**config.mk**
```make
export PLATFORM = ihp-sg13g2
export DESIGN_NAME = uart_tx_fifo
export DESIGN_NICKNAME = d
export VERILOG_FILES = /design/src/rtl/uart_pkg.sv /design/src/rtl/uart_tx_fifo_ram.sv /design/src/rtl/uart_tx_fifo.sv
export SDC_FILE = /design/constraint.sdc
export NUM_CORES = 1
export LEC_CHECK = 0
export ABC_CLOCK_PERIOD_IN_PS = 3200
export BUFFER_PORTS_ARGS = -buffer_cell sg13g2_buf_2
export CORE_MARGIN = 20
export CORE_UTILIZATION = 50
export CTS_CLUSTER_DIAMETER = 100
export CTS_CLUSTER_SIZE = 5
export DETAILED_ROUTE_END_ITERATION = 8
export PLACE_DENSITY = 0.72
export SYNTH_ARGS = -nofsm -noshare
export SYNTH_HDL_FRONTEND = slang
export SYNTH_SLANG_ARGS = --single-unit
```
**constraint.sdc**
```tcl
create_clock -name clk -period 3.2 [get_ports clk]
set_clock_uncertainty 0.1 [all_clocks]
set_input_delay 0.32 -clock clk [delete_from_list [all_inputs] [get_ports clk]]
set_output_delay 0.32 -clock clk [all_outputs]
set_load 0.01 [all_outputs]
```
**src/rtl/uart_pkg.sv**
```systemverilog
// Shared UART constants: data width and default transmit FIFO geometry.
package uart_pkg;
  localparam int UART_DATA_W     = 8;
  localparam int UART_FIFO_DEPTH = 16;
  localparam int UART_FIFO_AW    = $clog2(UART_FIFO_DEPTH);
endpackage

```
**src/rtl/uart_tx_fifo_ram.sv**
```systemverilog
// Transmit FIFO storage: synchronous write, registered read-first read port.
module uart_tx_fifo_ram
  import uart_pkg::*;
#(
  parameter int DEPTH = UART_FIFO_DEPTH,
  parameter int AW    = UART_FIFO_AW
) (
  input  logic                   clk,
  input  logic                   reset,
  input  logic                   wr_en,
  input  logic [AW-1:0]          wr_addr,
  input  logic [UART_DATA_W-1:0] wr_data,
  input  logic                   rd_en,
  input  logic [AW-1:0]          rd_addr,
  output logic [UART_DATA_W-1:0] rd_data
);

  logic [UART_DATA_W-1:0] mem [DEPTH];
  logic [UART_DATA_W-1:0] rd_data_q;

  always_ff @(posedge clk) begin
    if (wr_en) mem[wr_addr] <= wr_data;
  end

  // Read-first: a write to the head slot in the same cycle (full FIFO) returns the old byte.
  always_ff @(posedge clk) begin
    if (reset)      rd_data_q <= '0;
    else if (rd_en) rd_data_q <= mem[rd_addr];
  end

  assign rd_data = rd_data_q;

endmodule

```
**src/rtl/uart_tx_fifo.sv**
```systemverilog
// UART transmit FIFO with active-low CPU/transmitter strobes and registered flags.
// Optional sticky overflow flag enabled by defining UART_TX_FIFO_OVERFLOW_EN.
module uart_tx_fifo
  import uart_pkg::*;
#(
  parameter int DEPTH = UART_FIFO_DEPTH,
  parameter int AW    = UART_FIFO_AW
) (
  input  logic                   clk,
  input  logic                   reset,
  input  logic                   fifo_write_n,
  input  logic [UART_DATA_W-1:0] data_in,
  input  logic                   fifo_read_n,
  output logic [UART_DATA_W-1:0] data_out,
  output logic                   fifo_empty,
  output logic                   fifo_full,
  output logic [AW:0]            fifo_count
`ifdef UART_TX_FIFO_OVERFLOW_EN
  ,
  output logic                   overflow,
  input  logic                   overflow_clr
`endif
);

  logic [AW-1:0] wr_ptr_q, wr_ptr_d;
  logic [AW-1:0] rd_ptr_q, rd_ptr_d;
  logic [AW:0]   count_q, count_d;
  logic          empty_q, empty_d;
  logic          full_q, full_d;
  logic          rd_accept, wr_accept;

  assign rd_accept = ~fifo_read_n & ~empty_q;
  assign wr_accept = ~fifo_write_n & (~full_q | rd_accept);

  always_comb begin
    wr_ptr_d = wr_ptr_q;
    rd_ptr_d = rd_ptr_q;
    count_d  = count_q;
    if (wr_accept) wr_ptr_d = wr_ptr_q + AW'(1);
    if (rd_accept) rd_ptr_d = rd_ptr_q + AW'(1);
    case ({wr_accept, rd_accept})
      2'b10:   count_d = count_q + (AW+1)'(1);
      2'b01:   count_d = count_q - (AW+1)'(1);
      default: count_d = count_q;
    endcase
    // Flags derive from the next count so they land in the same cycle as the count.
    empty_d = (count_d == '0);
    full_d  = (count_d == (AW+1)'(DEPTH));
  end

  always_ff @(posedge clk) begin
    if (reset) begin
      wr_ptr_q <= '0;
      rd_ptr_q <= '0;
      count_q  <= '0;
      empty_q  <= 1'b1;
      full_q   <= 1'b0;
    end else begin
      wr_ptr_q <= wr_ptr_d;
      rd_ptr_q <= rd_ptr_d;
      count_q  <= count_d;
      empty_q  <= empty_d;
      full_q   <= full_d;
    end
  end

`ifdef UART_TX_FIFO_OVERFLOW_EN
  logic overflow_q, overflow_d;

  always_comb begin
    overflow_d = overflow_q;
    if (overflow_clr) overflow_d = 1'b0;
    if (~fifo_write_n & ~wr_accept) overflow_d = 1'b1;
  end

  always_ff @(posedge clk) begin
    if (reset) overflow_q <= 1'b0;
    else       overflow_q <= overflow_d;
  end

  assign overflow = overflow_q;
`endif

  uart_tx_fifo_ram #(
    .DEPTH (DEPTH),
    .AW    (AW)
  ) u_ram (
    .clk     (clk),
    .reset   (reset),
    .wr_en   (wr_accept),
    .wr_addr (wr_ptr_q),
    .wr_data (data_in),
    .rd_en   (rd_accept),
    .rd_addr (rd_ptr_q),
    .rd_data (data_out)
  );

  assign fifo_empty = empty_q;
  assign fifo_full  = full_q;
  assign fifo_count = count_q;

endmodule

```
**ihp-sg13g2_excerpts/config.mk**
```make
# From ihp-sg13g2/config.mk (excerpt)
# A value set with ?= is a default, which the design's own settings replace.
export DONT_USE_CELLS += \
sg13g2_lgcp_1 \
sg13g2_sighold \
sg13g2_slgcp_1 \
sg13g2_dfrbp_2
export CORE_MARGIN ?= 17.5
export PLACE_DENSITY ?= 0.65
export MIN_ROUTING_LAYER    ?= Metal2
export MAX_ROUTING_LAYER    ?= Metal5
```
**ihp-sg13g2_excerpts/tech.lef**
```lef
# From ihp-sg13g2/lef/sg13g2_tech.lef (excerpt)
LAYER Metal1
  TYPE ROUTING ;
  DIRECTION HORIZONTAL ;
  PITCH 0.42 ;
  WIDTH 0.16 ;
END Metal1
LAYER Metal2
  TYPE ROUTING ;
  DIRECTION VERTICAL ;
  PITCH 0.48 ;
  WIDTH 0.20 ;
END Metal2
LAYER Metal3
  TYPE ROUTING ;
  DIRECTION HORIZONTAL ;
  PITCH 0.42 ;
  WIDTH 0.20 ;
END Metal3
LAYER Metal4
  TYPE ROUTING ;
  DIRECTION VERTICAL ;
  PITCH 0.48 ;
  WIDTH 0.20 ;
END Metal4
LAYER Metal5
  TYPE ROUTING ;
  DIRECTION HORIZONTAL ;
  PITCH 0.42 ;
  WIDTH 0.20 ;
END Metal5
# From ihp-sg13g2/lef/sg13g2_stdcell.lef (excerpt)
SITE CoreSite
  CLASS CORE ;
  SIZE 0.48 BY 3.78 ;
END CoreSite
```
**ihp-sg13g2_excerpts/setRC.tcl**
```tcl
# From ihp-sg13g2/setRC.tcl (excerpt)
# kohm/um and pF/um, for estimates until the routed wires are extracted.
set_layer_rc -layer Metal2 -resistance 2.53519E-03 -capacitance 1.69121E-04
set_layer_rc -layer Metal3 -resistance 1.54329E-03 -capacitance 1.82832E-04
set_layer_rc -layer Metal4 -resistance 6.31424E-04 -capacitance 1.66454E-04
set_layer_rc -layer Metal5 -resistance 6.84051E-04 -capacitance 8.57431E-05
set_wire_rc -signal -resistance 2.07259E-03 -capacitance 1.73072E-04
set_wire_rc -clock -resistance 2.48603E-03 -capacitance 1.44812E-04
```
**ihp-sg13g2_excerpts/cells.lib**
```liberty
/* Parts of the Liberty data used for synthesis and timing (excerpt, values as in the source).
   Cells: for some kinds of gate, the type with the most instances after synthesis of the first run.
   It also covers part of the worst setup path after layout of the first run. Delay tables are given
   for some arcs of that path, cut to the rows and columns near its slews and loads. Where several
   tables fit an arc's edges, the slowest sets its delay; tables that set no delay on this path are
   left out. Everything else is left out. */
/* ihp-sg13g2/lib/sg13g2_stdcell_typ_1p20V_25C.lib */
library (sg13g2_stdcell_typ_1p20V_25C) {
  delay_model : table_lookup;
  capacitive_load_unit (1,pf);
  leakage_power_unit : "1pW";
  time_unit : "1ns";
  voltage_unit : "1V";
  nom_temperature : 25;
  nom_voltage : 1.2;
  operating_conditions (sg13g2_stdcell_typ_1p20V_25C) {
    process : 1;
    temperature : 25;
    voltage : 1.2;
  }
  lu_table_template (TIMING_DELAY_7x7ds1) {
    variable_1 : input_net_transition;
    variable_2 : total_output_net_capacitance;
  }
  cell (sg13g2_buf_1) {
    area : 7.2576;
    cell_leakage_power : 110.317;
    pin (X) {
      direction : "output";
      function : "A";
    }
    pin (A) {
      direction : "input";
      capacitance : 0.00226339;
      rise_capacitance : 0.00229273;
      fall_capacitance : 0.00223405;
    }
  }
  cell (sg13g2_dfrbpq_1) {
    area : 48.9888;
    cell_leakage_power : 510.516;
    pin (Q) {
      direction : "output";
      function : "IQ";
      timing () {
        related_pin : "CLK";
        timing_sense : non_unate;
        timing_type : rising_edge;
        cell_fall (TIMING_DELAY_7x7ds1) {
          index_1 ("0.0186, 0.0966");
          index_2 ("0.001, 0.0234");
          values ( \
            "0.154285, 0.209118", \
            "0.191894, 0.246853" \
          );
        }
      }
    }
    pin (CLK) {
      direction : "input";
      capacitance : 0.00276968;
      rise_capacitance : 0.00296935;
      fall_capacitance : 0.00253673;
    }
    pin (D) {
      direction : "input";
      capacitance : 0.00141962;
      rise_capacitance : 0.00140953;
      fall_capacitance : 0.00142972;
    }
    pin (RESET_B) {
      direction : "input";
      capacitance : 0.00508666;
      rise_capacitance : 0.00509659;
      fall_capacitance : 0.00507838;
    }
    ff (IQ,IQN) {
      clear : "RESET_B'";
      clocked_on : "CLK";
      next_state : "D";
    }
  }
  cell (sg13g2_mux2_1) {
    area : 18.144;
    cell_leakage_power : 246.339;
    pin (X) {
      direction : "output";
      function : "(!S*A0)+(S*A1)";
      timing () {
        related_pin : "S";
        timing_sense : negative_unate;
        timing_type : combinational;
        when : "(A0 * !A1)";
        cell_fall (TIMING_DELAY_7x7ds1) {
          index_1 ("0.3294, 0.6408, 1.263");
          index_2 ("0.001, 0.0234, 0.039");
          values ( \
            "0.223782, 0.289763, 0.326061", \
            "0.268417, 0.334422, 0.370815", \
            "0.330238, 0.396961, 0.433315" \
          );
        }
      }
    }
    pin (A0) {
      direction : "input";
      capacitance : 0.00278055;
      rise_capacitance : 0.00282301;
      fall_capacitance : 0.00273808;
    }
    pin (A1) {
      direction : "input";
      capacitance : 0.00288461;
      rise_capacitance : 0.0029269;
      fall_capacitance : 0.00284232;
    }
    pin (S) {
      direction : "input";
      capacitance : 0.00505031;
      rise_capacitance : 0.00509659;
      fall_capacitance : 0.00500403;
    }
  }
  cell (sg13g2_nand4_1) {
    area : 10.8864;
    pin (Y) {
      direction : "output";
      function : "!(A*B*C*D)";
      timing () {
        related_pin : "D";
        timing_sense : negative_unate;
        timing_type : combinational;
        cell_fall (TIMING_DELAY_7x7ds1) {
          index_1 ("0.0966, 0.174, 0.3294");
          index_2 ("0.001, 0.0234, 0.039, 0.0648");
          values ( \
            "0.108794, 0.289985, 0.412895, 0.615797", \
            "0.1265, 0.313436, 0.436884, 0.639755", \
            "0.15249, 0.354015, 0.480567, 0.684932" \
          );
        }
      }
    }
    pin (A) {
      direction : "input";
      capacitance : 0.00287103;
      rise_capacitance : 0.00290247;
      fall_capacitance : 0.00283958;
    }
    pin (B) {
      direction : "input";
      capacitance : 0.00301034;
      rise_capacitance : 0.00310698;
      fall_capacitance : 0.00291369;
    }
    pin (C) {
      direction : "input";
      capacitance : 0.00302907;
      rise_capacitance : 0.00313842;
      fall_capacitance : 0.00291972;
    }
    pin (D) {
      direction : "input";
      capacitance : 0.00299934;
      rise_capacitance : 0.00312127;
      fall_capacitance : 0.00287742;
    }
  }
  cell (sg13g2_nor2_1) {
    area : 7.2576;
    cell_leakage_power : 82.9235;
    pin (Y) {
      direction : "output";
      function : "!(A+B)";
      timing () {
        related_pin : "A";
        timing_sense : negative_unate;
        timing_type : combinational;
        cell_rise (TIMING_DELAY_7x7ds1) {
          index_1 ("0.3294, 0.6408");
          index_2 ("0.039, 0.0648, 0.108");
          values ( \
            "0.376611, 0.528871, 0.778382", \
            "0.468592, 0.635964, 0.89528" \
          );
        }
      }
    }
    pin (A) {
      direction : "input";
      capacitance : 0.00304068;
      rise_capacitance : 0.00301218;
      fall_capacitance : 0.00306918;
    }
    pin (B) {
      direction : "input";
      capacitance : 0.00291906;
      rise_capacitance : 0.00299277;
      fall_capacitance : 0.00284534;
    }
  }
  cell (sg13g2_o21ai_1) {
    area : 9.072;
    cell_leakage_power : 126.64;
    pin (Y) {
      direction : "output";
      function : "!((A1+A2)*B1)";
      timing () {
        related_pin : "A1";
        timing_sense : negative_unate;
        timing_type : combinational;
        cell_rise (TIMING_DELAY_7x7ds1) {
          index_1 ("0.0186, 0.0966");
          index_2 ("0.0234, 0.039, 0.0648");
          values ( \
            "0.223627, 0.330984, 0.508018", \
            "0.256032, 0.363672, 0.540956" \
          );
        }
      }
    }
    pin (A1) {
      direction : "input";
      capacitance : 0.00337155;
      rise_capacitance : 0.00346418;
      fall_capacitance : 0.00327892;
    }
    pin (A2) {
      direction : "input";
      capacitance : 0.0033406;
      rise_capacitance : 0.00352754;
      fall_capacitance : 0.00315366;
    }
    pin (B1) {
      direction : "input";
      capacitance : 0.00320963;
      rise_capacitance : 0.00329962;
      fall_capacitance : 0.00311964;
    }
  }
}
```
; After elaboration in Yosys (flattened, before gate mapping)
; Memory sizes are Yosys's and may differ from the RTL's. A register that Yosys moved wholly into a read port is not among the register bits.
; Index checks and enable logic that the tools add are counted.
[word_totals]
mem_count = 1
word_cells = 24
in_bits = 12
regBits = 15
mem_bits_rw = 128
out_inout_bits = 15
[mem_list]
columns = name, words, word_bits, read_ports, rd_ports_with_merged_regs, wr, line_no
row1 = u_ram.mem, 16, 8, 1, 1, 1, uart_tx_fifo_ram.sv:18  ; logic [UART_DATA_W-1:0] mem [DEPTH];
[op_classes]
mux = 3
n_bitwise = 7
n_eq_ne = 3
add_sub_neg = 4
n_reduce_logical = 1
[op_table]
columns = operator, n
row1 = 5-bit one-hot mux with 2 select lines, 1
row2 = 4-bit by 1-bit adder with 4-bit output (second input constant), 2
row3 = 5-bit by 1-bit adder with 5-bit output (second input constant), 1
row4 = 5-bit equality test (second input constant), 1
row5 = 5-bit logical NOT, 1
row6 = 5-bit by 1-bit subtractor with 5-bit output (second input constant), 1
row7 = 1-bit NOT, 4
row8 = 1-bit bitwise AND, 2
row9 = 2-bit by 1-bit equality test with 1-bit output (second input constant), 1
row10 = 2-bit equality test (second input constant), 1
row11 = 1-bit two-way mux, 2
row12 = 1-bit bitwise OR, 1

; Depth between registers and ports, before layout
; Gate-level depths: netlist of the first run.
[logic_depth]
word_depth = 7
mapped_depth = 7
ltp_nobuf = 4

; Hierarchy
; Synthesis of the first run repeated with hierarchy kept, for this count alone.
[unflattened]
cells_unflattened = 535
area_unflattened_um2 = 13430.0
[modules_own_cells]
columns = module, cells_each, area_each_um2, instances, seq_area_each_um2
row1 = uart_tx_fifo_ram, 451, 11944.1, 1, 6662.5
row2 = uart_tx_fifo, 84, 1485.9, 1, 734.8

; Least setup slack after synthesis of the first run
; OpenSTA, ideal clock, no wires.
[synth_timing]
kind = in2reg
startpoint = input port fifo_read_n
endpoint = memory u_ram.mem[1][0]
required_ns = 2.978
arrival_time_ns = 1.090
setup_ns = 0.122
path_stages = 7
slack_ns = 1.888
path_buffers = 3
path_cell_list = o21ai_1 buf_2 nand4_1 buf_2 nor3_1 buf_4 mux2_1
[synth_via]
elab_chain_len = 6
[synth_rtl]
columns = element, line_no
row1 = "start, declared", uart_tx_fifo.sv:13  ; input logic fifo_read_n,
row2 = 1-bit NOT, uart_tx_fifo.sv:32  ; assign rd_accept = ~fifo_read_n & ~empty_q;
row3 = 1-bit bitwise AND, uart_tx_fifo.sv:32
row4 = 1-bit bitwise OR, uart_tx_fifo.sv:33  ; assign wr_accept = ~fifo_write_n & (~full_q | rd_accept);
row5 = 1-bit bitwise AND, uart_tx_fifo.sv:33
row6 = 1-bit two-way mux, uart_tx_fifo_ram.sv:22  ; if (wr_en) mem[wr_addr] <= wr_data;
row7 = 1-bit two-way mux (implied by the code), uart_tx_fifo_ram.sv:22
row8 = "end, declared", uart_tx_fifo_ram.sv:18
; Every way passes these cells.

; Final worst setup path of the first run
[layout_timing]
startpoint = register empty_q (netlist: fifo_empty)
endpoint = memory u_ram.mem[15][6]
[layout_via]
elab_chain_len = 6
[layout_rtl]
columns = element, line_no
row1 = "start, declared", uart_tx_fifo.sv:28  ; logic empty_q, empty_d;
row2 = "start signal, assigned", uart_tx_fifo.sv:62  ; empty_q <= empty_d;
row3 = 1-bit NOT, uart_tx_fifo.sv:32
row4 = 1-bit bitwise AND, uart_tx_fifo.sv:32
row5 = 1-bit bitwise OR, uart_tx_fifo.sv:33
row6 = 1-bit bitwise AND, uart_tx_fifo.sv:33
row7 = 1-bit two-way mux, uart_tx_fifo_ram.sv:22
row8 = 1-bit two-way mux (implied by the code), uart_tx_fifo_ram.sv:22
; Every way passes these cells.

; Cells and area after synthesis of the first run, for the excerpt's cell types
[synth_cells_by_type]
columns = cell_type, n, total_area_um2
row1 = dfrbpq_1, 151, 7397.3
row2 = mux2_1, 143, 2594.6
row3 = buf_1, 26, 188.7
row4 = nor2_1, 24, 174.2
row5 = o21ai_1, 16, 145.2
row6 = nand4_1, 10, 108.9
row7 = types not in the excerpt (22), 151, 2376.6
row8 = total, 521, 12985.4

; Worst setup path after layout of the first run, arc by arc
; Extracted parasitics: loads include the wires, and delays are computed at the effective capacitance, not at the whole load.
[layout_launch]
kind = reg2reg
launch_clock_arrival_ns = 0.3668
[layout_arcs]
columns = cell_type, pins, edge_in_out, wire_delay_in_ns, input_transition_ns, load_cap_pF, cell_delay_ns, t_out_ns
row1 = dfrbpq_1, CLK -> Q, rise -> fall, 0.0000, 0.0246, 0.0222, 0.2089, 0.5757
row2 = o21ai_1, A1 -> Y, fall -> rise, 0.0002, 0.0757, 0.0302, 0.2939, 0.8699
row3 = nand4_1, D -> Y, rise -> fall, 0.0008, 0.3207, 0.0337, 0.4346, 1.3053
row4 = nor2_1, A -> Y, fall -> rise, 0.0004, 0.3976, 0.0846, 0.6665, 1.9722
row5 = mux2_1, S -> X, rise -> fall, 0.0016, 0.7092, 0.0065, 0.2915, 2.2653
[layout_capture]
arrival_time_ns = 2.2654
required_ns = 3.3460
slack_ns = 1.0806

==> results of run 1 <==
## logic make-up after synthesis
kind of cell,synth area share (%)
compound gates,2.05
buf+inv,4.93
flops,57.0
simple gates,6.83
xor+xnor,0.671
other cells,0.0559
mux,28.5
## state kept, by name (all words and copies together), names as in the netlist
name / cells
fifo_count: 5
fifo_empty: 1
fifo_full: 1
rd_ptr_q: 4
u_ram.mem: 128
u_ram.rd_data: 8
wr_ptr_q: 4
## metal layers
layer	GRT usage, %	wire length (µm)
Metal5	0	0
Metal4	0	432
Metal3	11.7	9370
Metal2	19.1	11900
## layout by cell type, fill, tap and decap left out, drive strengths merged
cell type and count:
mux2 143, o21ai 16, nand3b 1, dfrbpq 151, nand2b 8, nand3 10, inv 16, mux4 29
nor2 25, and4 1, nor2b 12, or2 2, xnor2 3, and3 3, a21oi 5, xor2 3
tiehi 151, nor3 8, and2 3, buf 110, nand2 16, nand4 10, a22oi 7
## cell type report
type | instances | area [µm²]
Clock inverter | 9 | 49.0
Inverter | 7 | 38.1
Fill cell | 1167 | 9410
Clock buffer | 49 | 1500
Sequential cell | 151 | 7400
Timing Repair Buffer | 61 | 490
Multi-Input combinational cell | 305 | 4940
Tie cell | 151 | 1100
## critical path: stages, from the launching register on
cell and delay (ns):
dfrbpq_1 0.21, o21ai_1 0.29, nand4_1 0.43, nor2_1 0.67
mux2_1 0.29
## per-stage QoR
step	area (µm²)	worst slack (ns)	std cells	hold slack, ns
2_1_floorplan	14100	1.89	671	0.186
3_3_place_gp	14000	0.991	675	0.177
3_5_place_dp	14000	0.881	675	0.189
4_1_cts	15500	1.06	733	0.0339
5_1_grt	15500	0.861	733	0.0376
6_report	15500	1.08	733	0.0496
## worst paths after layout
kind	from	to	slack, ns	depth (start not counted)
worst min register to register	u_ram.rd_data[3]$_SDFFE_PP0P_	u_ram.rd_data[3]$_SDFFE_PP0P_	0.19	2
worst max register to register	fifo_empty$_SDFF_PP1_	u_ram.mem[15][6]$_DFFE_PP_	1.08	4
worst max-delay path	fifo_empty$_SDFF_PP1_	u_ram.mem[15][6]$_DFFE_PP_	1.08	4
worst min-delay path	data_in[6]	u_ram.mem[0][6]$_DFFE_PP_	0.05	2
## power breakdown
part | internal, mW | switching [mW]
clock network | 1.49 | 0.638
registers | 2.76 | 0.0590
logic | 0.205 | 0.140
==> impl_metrics.env, run 1 <==
export IMPL_grt_usage_pct=7.51
export IMPL_required_ns=3.35
export IMPL_die_w_um=201
export IMPL_p_leak_nw=695
export IMPL_synth_area_per_cell_um2=24.9
export IMPL_ys_types=28
export IMPL_min_period_over_period_pct=66.2
export IMPL_dr_total_vias=4315
export IMPL_crit_fanout=8
export IMPL_postCtsSetupBuffers=0
export IMPL_overflow=0
export IMPL_drv_fanout=1
export IMPL_tritoncts="done"
export IMPL_netlist_instances=521
export IMPL_post_route_util_pct=62.3
export IMPL_syn2layout_area_growth_pct=19.5
export IMPL_path_clk_slew_ns=0.02
export IMPL_wirelength_um=21700
export IMPL_diodes=0
export IMPL_cts_hold_buf=0
export IMPL_antenna_left=0
export IMPL_synth_top_area_cell="dfrbpq_1"
export IMPL_clockBufferDepth=3
export IMPL_failed_checks="max-fanout violations"
export IMPL_drive_gt1_share_pct=10.8
export IMPL_worstMarginPinSlew_ns=0.709
export IMPL_finalMaxSlewViolations=0
export IMPL_cts_resized=0
export IMPL_synth_top_cells_by_count="dfrbpq_1 (151), mux2_1 (143), mux4_1 (29)"
export IMPL_yosysWarningCount=1
export IMPL_end_kind="register"
export IMPL_arrival_ns=2.27
export IMPL_fin_crit_ns=2.12
export IMPL_cts_sinks=151
export IMPL_start_util_pct=52.1
export IMPL_grt_max_degree=17
export IMPL_place_gp_congestion=0.465
export IMPL_irDropWorstVdd_uv=5290
export IMPL_first_global_vias=4649
export IMPL_clkLatencyLatePin_ns=0.37
export IMPL_dp_hpwl_um=15200
export IMPL_io_buffers=26
export IMPL_first_pass_iters=4
export IMPL_hold_viol=0
export IMPL_vias_per_cell=5.89
export IMPL_rows=41
export IMPL_hold_path_class="input port to register"
export IMPL_pin_count=27
export IMPL_wl_per_cell_um=29.6
export IMPL_powerDensity_nw_per_um2=341
export IMPL_synthFlopType="dfrbpq_1"
export IMPL_crit_path_start_kind="register"
export IMPL_fp_coreArea_um2=24900
export IMPL_antenna_found_initial=0
export IMPL_final_setup_viol_count=0
export IMPL_die_y_um=201
export IMPL_power_mw=5.29
export IMPL_clock_root_buffer="buf_8"
export IMPL_syn_cell_area_um2=13000
export IMPL_htreeDepth=5
export IMPL_die_area_um2=40500
export IMPL_status="finished, violations left"
export IMPL_post_synth_top_count_cell="dfrbpq_1"
export IMPL_synth_seq_cells=151
export IMPL_dr_first_iter_drc_count=183
export IMPL_rsz0062_at_grt="no"
export IMPL_setup_tns_ns=0
export IMPL_fmax_ghz=0.472
export IMPL_cts_buffers=49
export IMPL_grt_pass1_wl_um=33600
export IMPL_nWellTaps=0
export IMPL_finalNetCount=738
export IMPL_critPathKind="register to register"
export IMPL_maxSlewHeadroom_pct=71.7
export IMPL_synth_area_leaders="dfrbpq_1 (57%), mux2_1 (20%), mux4_1 (8.5%)"
export IMPL_yosysSeqAreaShare_pct=57.0
export IMPL_drc_errors=0
export IMPL_cap_violations=0
export IMPL_synth_top_area_share_pct=57.0
Power figures use the tool's default switching activity.
==> run 2: changes to the inputs <==
- ABC_CLOCK_PERIOD_IN_PS: 3200 -> 1760
- PLACE_DENSITY: 0.72 -> 0.75
- clock period: 3.2 -> 1.76 ns (I/O delays scaled with it)
==> run 2 against run 1 <==
Effect of this change: the flow still finishes with violations (max-fanout violations); non-clock buffer count is 29 higher; combinational power is 89% higher; core utilization up 1.4 points; wire length is 0.67% higher; critical path depth is 5 higher; critical path type is now input port to register; cell count is 4.0% higher; setup slack lost 0.92 ns; clock power grew 83%; power rose by 83%; critical endpoint is now u_ram.mem[13][2]$_DFFE_PP_.
==> impl_metrics.env, run 2 (synthesis results as in run 1) <==
export IMPL_place_gp_congestion=0.472
export IMPL_powerDensity_nw_per_um2=610
export IMPL_cp_cell_sequence="dlygate4sd3_1 -> buf_2 -> o21ai_1 -> buf_2 -> nand4_1 -> buf_1 -> nor2_1 -> buf_1 -> mux2_1"
export IMPL_cts_resized=0
export IMPL_drv_fanout=1
export IMPL_clkLatencyLatePin_ns=0.37
export IMPL_layout_cells_non_filler=762
export IMPL_hold_path_class="register to register"
export IMPL_wl_metal3_um=9170
export IMPL_io_buffers=26
export IMPL_vias_per_cell=5.78
export IMPL_startpoint="fifo_read_n"
export IMPL_crit_fanout=8
export IMPL_tritoncts="done"
export IMPL_critPathKind="input port to register"
export IMPL_die_y_um=201
export IMPL_cap_violations=0
export IMPL_failed_checks="max-fanout violations"
export IMPL_maxSlewHeadroom_pct=80.9
export IMPL_reg2reg_to="u_ram.mem[13][2]$_DFFE_PP_"
export IMPL_dr_total_vias=4405
export IMPL_wl_per_cell_um=28.7
export IMPL_antenna_left=0
export IMPL_wl_metal2_um=12300
export IMPL_irDropWorstVdd_uv=10100
export IMPL_clockBufferDepth=3
export IMPL_diodes=0
export IMPL_whs_ns=0.186
export IMPL_wirelength_um=21900
export IMPL_arrival_ns=1.75
export IMPL_crit_path_end="u_ram.mem[13][2]$_DFFE_PP_"
export IMPL_grt_usage_pct=7.46
export IMPL_worstMarginPinSlew_ns=0.480
export IMPL_first_global_vias=4782
export IMPL_dp_cells=691
export IMPL_cp_top_family="buffers and inverters"
export IMPL_critPathBufInv=5
export IMPL_start_util_pct=52.1
export IMPL_fillers=1129
export IMPL_critPathSlowestCell="dlygate4sd3_1"
export IMPL_finalMaxSlewViolations=0
export IMPL_layout_common_cells="dfrbpq_1 (151), tiehi (151), mux2_1 (143), buf_2 (46), buf_8 (33)"
export IMPL_rrSetupSlack_ns=0.20
export IMPL_p_leak_nw=682
export IMPL_worstReg2RegStart="fifo_empty$_SDFF_PP1_"
export IMPL_die_w_um=201
export IMPL_min_period_over_period_pct=91.0
export IMPL_path_clk_slew_ns=0.03
export IMPL_final_setup_viol_count=0
export IMPL_pin_count=27
export IMPL_antenna_found_initial=0
export IMPL_die_area_um2=40500
export IMPL_required_ns=1.91
export IMPL_htreeDepth=5
export IMPL_syn2layout_area_growth_pct=22.3
export IMPL_setup_tns_ns=0
export IMPL_first_pass_iters=4
export IMPL_dp_hpwl_um=15600
export IMPL_hold_viol=0
export IMPL_drive_gt1_share_pct=13.3
export IMPL_max_stage_delay_ns=0.36
export IMPL_grt_max_degree=17
export IMPL_cts_sinks=151
export IMPL_nWellTaps=0
export IMPL_fin_crit_ns=1.60
export IMPL_rr_worst_depth=7
export IMPL_wl_metal4_um=430
export IMPL_cp_depth=9
export IMPL_regMostFlops="u_ram.mem"
export IMPL_fp_coreArea_um2=24900
export IMPL_grt_pass1_wl_um=33800
export IMPL_rsz0062_at_grt="no"
export IMPL_fmax_ghz=0.625
export IMPL_cts_buffers=49
export IMPL_end_kind="register"
export IMPL_overflow=0
export IMPL_dr_first_iter_drc_count=228
export IMPL_status="finished, violations left"
export IMPL_clock_root_buffer="buf_8"
export IMPL_finalNetCount=767
export IMPL_rows=41
export IMPL_drc_errors=0
export IMPL_largest_reg_flops=128
export IMPL_crit_path_start_kind="input port"
[run 2: cell count changes in the layout (fill, tap and decap cells not counted), sizes merged]
cell	previous run	this run
buf	110	128
dlygate4sd3	0	11
[run 2: timing repair]
item,CTS,global route
hold buffers,10,1
hold endpoints to repair,23,1
setup endpoints to repair,0,11
setup buffers,0,2
[run 2: routing by layer]
layer	part of all wire [%]	track usage, %	vias to the layer above
Metal3	42	11.7	71
Metal5	0	0	-
Metal2	56	19.0	1998
Metal1	-	-	2336
Metal4	2.0	0	0
[run 2: metrics by stage]
| stage | area [µm²] | total power [mW] | worst slack [ns] | utilization (%) |
|---|---|---|---|---|
| 3_5_place_dp | 14100 | 5.80 | 0.0509 | 56.7 |
| 2_1_floorplan | 14100 | 5.64 | 0.526 | - |
| 3_3_place_gp | 14100 | 5.78 | 0.113 | 56.7 |
| 6_report | 15900 | 9.68 | 0.159 | 63.7 |
| 4_1_cts | 15800 | 9.70 | 0.0670 | 63.6 |
| 5_1_grt | 15900 | 9.94 | 0.101 | 63.7 |
[run 2: layout make-up]
cell class / count / area [µm²] / share of cell area [%]
clock buffer: 49 / 1500 / 9.47
clock inverter: 9 / 49.0 / 0.309
inverter: 7 / 38.1 / 0.240
multi-input combinational: 305 / 4940 / 31.1
sequential: 151 / 7400 / 46.6
tie: 151 / 1100 / 6.90
timing repair buffer: 90 / 851 / 5.36
[run 2: power by group]
| group | switching [mW] | internal (mW) | total (mW) |
|---|---|---|---|
| sequential | 0.113 | 5.02 | 5.13 |
| clock | 1.18 | 2.71 | 3.89 |
| combinational | 0.265 | 0.388 | 0.653 |
| total | 1.56 | 8.12 | 9.68 |
[run 2: worst min-delay path by stage]
stage	cells after the start	slack, ns	endpoint	startpoint
3_3_place_gp	2	0.17	u_ram.rd_data[3]$_SDFFE_PP0P_	u_ram.rd_data[3]$_SDFFE_PP0P_
4_1_cts	4	0.004	rd_ptr_q[0]$_SDFFE_PP0P_	fifo_read_n
6_report	2	0.19	u_ram.rd_data[3]$_SDFFE_PP0P_	u_ram.rd_data[3]$_SDFFE_PP0P_
3_5_place_dp	2	0.18	u_ram.rd_data[3]$_SDFFE_PP0P_	u_ram.rd_data[3]$_SDFFE_PP0P_
2_1_floorplan	2	0.19	u_ram.rd_data[3]$_SDFFE_PP0P_	u_ram.rd_data[3]$_SDFFE_PP0P_
5_1_grt	2	0.21	u_ram.rd_data[3]$_SDFFE_PP0P_	u_ram.rd_data[3]$_SDFFE_PP0P_
[run 2: worst reg2reg max path, stage delays in order (launching register included)]
cell	delay [ns]
dfrbpq_1	0.21
o21ai_1	0.10
buf_2	0.13
nand4_1	0.19
buf_1	0.14
nor2_1	0.07
buf_1	0.26
mux2_1	0.23
==> run 3: changes to the inputs <==
--- a/config.mk
+++ b/config.mk
@@ -7,3 +7,4 @@
 export LEC_CHECK = 0
-export ABC_CLOCK_PERIOD_IN_PS = 1760
+export ABC_AREA = 1
+export ABC_CLOCK_PERIOD_IN_PS = 1400
 export BUFFER_PORTS_ARGS = -buffer_cell sg13g2_buf_2
==> constraint.sdc (replaced) <==
create_clock -name clk -period 1.4 [get_ports clk]
set_clock_uncertainty 0.1 [all_clocks]
set_input_delay 0.28 -clock clk [delete_from_list [all_inputs] [get_ports clk]]
set_output_delay 0.28 -clock clk [all_outputs]
set_load 0.01 [all_outputs]
==> run 3 against run 2 <==
Effect of this change: the run still ends with max-fanout violations unresolved; synthesized cell count rose by 55%; sequential cell count did not move; design area rose by 6.0%; sequential share of layout area fell by 2.6 points; largest power group unchanged; cell count rose by 46%; critical path type is now register to register; power rose by 28%; global-route usage rose by 1.5 points; first-iteration DRC count rose by 71%; critical endpoint is now u_ram.rd_data[7]$_SDFFE_PP0P_; area after synthesis fell by 0.41%; hold slack got worse by 0.14 ns; via count rose by 45%; non-clock buffer count rose by 64.
==> impl_metrics.env, run 3 <==
export IMPL_min_from="data_in[4]"
export IMPL_clock_root_buffer="buf_8"
export IMPL_wl_per_cell_um=24.0
export IMPL_first_pass_iters=5
export IMPL_irDropWorstVdd_uv=15400
export IMPL_post_route_util_pct=67.8
export IMPL_vias_per_cell=5.75
export IMPL_fmax_ghz=0.732
export IMPL_crit_path_start_kind="register"
export IMPL_synth_seq_cells=151
export IMPL_multiInputGateArea_um2=4900
export IMPL_end_kind="register"
export IMPL_fp_coreArea_um2=24800
export IMPL_antenna_left=0
export IMPL_worstMarginPinSlew_ns=0.234
export IMPL_dr_total_vias=6385
export IMPL_tritoncts="done"
export IMPL_cts_sinks=151
export IMPL_nWellTaps=0
export IMPL_reg2reg_to="u_ram.rd_data[7]$_SDFFE_PP0P_"
export IMPL_hold_viol=0
export IMPL_final_common_cell="nand2_1"
export IMPL_finalNetCount=1115
export IMPL_cts_buffers=49
export IMPL_synth_top_area_cell="dfrbpq_1"
export IMPL_crit_fanout=6
export IMPL_layout_cells_non_filler=1110
export IMPL_clkLatencyLatePin_ns=0.37
export IMPL_clkPwrFrac_pct=39.8
export IMPL_max_stage_delay_ns=0.21
export IMPL_largest_reg_flops=128
export IMPL_synth_area_leaders="dfrbpq_1 (57%), o21ai_1 (10%), nand2_1 (9.5%)"
export IMPL_layout_common_cells="nand2_1 (166), tiehi (151), dfrbpq_1 (149), o21ai_1 (142), nand3_1 (81)"
export IMPL_regMostFlops="u_ram.mem"
export IMPL_antenna_found_initial=0
export IMPL_first_global_vias=6345
export IMPL_wl_metal3_um=11300
export IMPL_drive_gt1_share_pct=15.7
export IMPL_status="finished, violations left"
export IMPL_critPathKind="register to register"
export IMPL_switching_share_pct=18.2
export IMPL_clockBufferDepth=3
export IMPL_internal_power_mw=10.2
export IMPL_yosysSeqAreaShare_pct=57.2
export IMPL_cp_top_family="simple AND/OR/NAND/NOR gates"
export IMPL_die_area_um2=40300
export IMPL_required_ns=1.55
export IMPL_min_period_over_period_pct=97.6
export IMPL_dp_hpwl_um=19500
export IMPL_syn_cell_area_um2=12900
export IMPL_place_gp_congestion=0.471
export IMPL_rsz0062_at_grt="yes"
export IMPL_syn2layout_area_growth_pct=30.2
export IMPL_grt_usage_pct=8.96
export IMPL_drv_fanout=1
export IMPL_critPathBufInv=2
export IMPL_finalMaxSlewViolations=0
export IMPL_cp_cell_sequence="nand2_1 -> inv_2 -> buf_2 -> nand2_1 -> nand3_1 -> nand3_1 -> a21oi_2 -> a21oi_1 -> nor2_1"
export IMPL_pin_count=27
export IMPL_arrival_ns=1.52
export IMPL_post_synth_top_count_cell="nand2_1"
export IMPL_dp_cells=1044
export IMPL_crit_path_end="u_ram.rd_data[7]$_SDFFE_PP0P_"
export IMPL_wl_metal2_um=14200
export IMPL_path_clk_slew_ns=0.03
export IMPL_ys_types=25
export IMPL_start_util_pct=52.1
export IMPL_wl_metal4_um=1160
export IMPL_die_y_um=201
export IMPL_grt_max_degree=17
export IMPL_rrSetupSlack_ns=0.03
export IMPL_synth_top_cells_by_count="nand2_1 (169), dfrbpq_1 (151), o21ai_1 (142)"
export IMPL_critPathSlowestCell="nand3_1"
export IMPL_yosysWarningCount=1
export IMPL_rr_worst_depth=9
export IMPL_fin_crit_ns=1.37
export IMPL_diodes=0
export IMPL_synth_top_area_share_pct=57.2
export IMPL_io_buffers=26
export IMPL_p_leak_nw=617
export IMPL_synth_area_per_cell_um2=16.0
export IMPL_powerDensity_nw_per_um2=738
export IMPL_synthFlopType="dfrbpq_1"
export IMPL_netlist_instances=807
export IMPL_final_setup_viol_count=0
export IMPL_cap_violations=0
export IMPL_htreeDepth=5
export IMPL_worstReg2RegStart="rd_ptr_q[1]$_SDFFE_PP0P_"
export IMPL_overflow=0
export IMPL_rows=41
export IMPL_failed_checks="max-fanout violations"
export IMPL_die_w_um=201
export IMPL_seqCellArea_um2=7400
export IMPL_power_switching_mw=2.26
export IMPL_pwr_share_seq_pct=52.2
export IMPL_maxSlewHeadroom_pct=90.7
export IMPL_cp_depth=9
export IMPL_grt_pass1_wl_um=41600
export IMPL_wirelength_um=26600
export IMPL_dr_first_iter_drc_count=390
export IMPL_fillers=1182
export IMPL_hold_path_class="input port to register"
export IMPL_startpoint="rd_ptr_q[1]$_SDFFE_PP0P_"
export IMPL_comb_power_share_pct=8.0
export IMPL_drc_errors=0
run 3: cell count changes after synthesis, moves of 40 or more:
| cell | before | now |
|---|---|---|
| a21oi_1 | 5 | 45 |
| mux2_1 | 143 | 0 |
| nand2_1 | 16 | 169 |
| nand2b_1 | 8 | 51 |
| nand3_1 | 10 | 81 |
| o21ai_1 | 16 | 142 |
run 3: timing repair:
action                                  in CTS  in global routing
resized for setup                            8                 14
setup buffers                                0                  7
hold buffers                                 1                  0
pin swaps                                    3                 11
endpoints found under the hold margin        5                  0
endpoints found under the setup margin       5                 21
run 3: cell families (layout without fill, tap and decap cells):
group           Yosys count  count (layout)  synth area share, %
simple gates            366             366                 23.0
compound gates          200             200                 14.4
other cells               1             151               0.0561
buf+inv                  88             241                 5.20
flops                   151             151                 57.2
xor+xnor                  1               1                0.112
run 3: tightest hold or removal path, cell delays in order:
cell and delay, ns:
buf_2 0.06, inv_1 0.07, o21ai_1 0.07
run 3: metrics by stage:
step / TNS (ns) / cell area (µm²) / worst slack, ns / power, mW / hold WS (ns)
after global placement: -0.0201 / 15100 / -0.0146 / 7.44 / 0.174
final: 0 / 16800 / 0.0336 / 12.4 / 0.0486
after floorplan: 0 / 14000 / 0.0790 / 7.11 / 0.166
after global routing: -0.786 / 16800 / -0.0455 / 12.8 / 0.0257
after detailed placement: -0.427 / 15100 / -0.0426 / 7.48 / 0.178
after CTS: 0 / 16700 / 0.00595 / 12.4 / 0.0124
run 3: power by group through the flow:
stage	clock network (mW)	registers [mW]	logic, mW
finish	4.94	6.48	1.00
global route	5.15	6.51	1.11
CTS	4.95	6.48	0.975
detailed placement	0	6.53	0.951
global placement	0	6.52	0.926
floorplan	0	6.49	0.619
run 3: worst min path at each step:
stage                                       endpoint  slack (ns)  depth (start not counted)
final                      u_ram.mem[4][4]$_DFFE_PP_        0.05                          3
after global routing       u_ram.mem[2][0]$_DFFE_PP_        0.03                          3
after CTS                  u_ram.mem[2][0]$_DFFE_PP_        0.01                          3
after detailed placement   u_ram.mem[4][2]$_DFFE_PP_        0.18                          2
after global placement    u_ram.mem[13][3]$_DFFE_PP_        0.17                          2
after floorplan            u_ram.mem[1][6]$_DFFE_PP_        0.17                          2
run 3: metal layers:
metal	vias to the layer above	track usage, %	share of wire (%)
Metal1	3290	-	-
Metal2	2899	22.7	53
Metal4	3	0.177	4.4
Metal3	193	13.9	42
Metal5	-	0	0.086
run 3: layout make-up:
type | count | share of cell area (%)
flip-flops and latches | 151 | 44.0
multi-input cells | 567 | 29.1
repair buffers | 154 | 10.2
clock buffers | 49 | 8.93
tie cells | 151 | 6.51
inverters | 29 | 0.981
clock inverters | 9 | 0.291
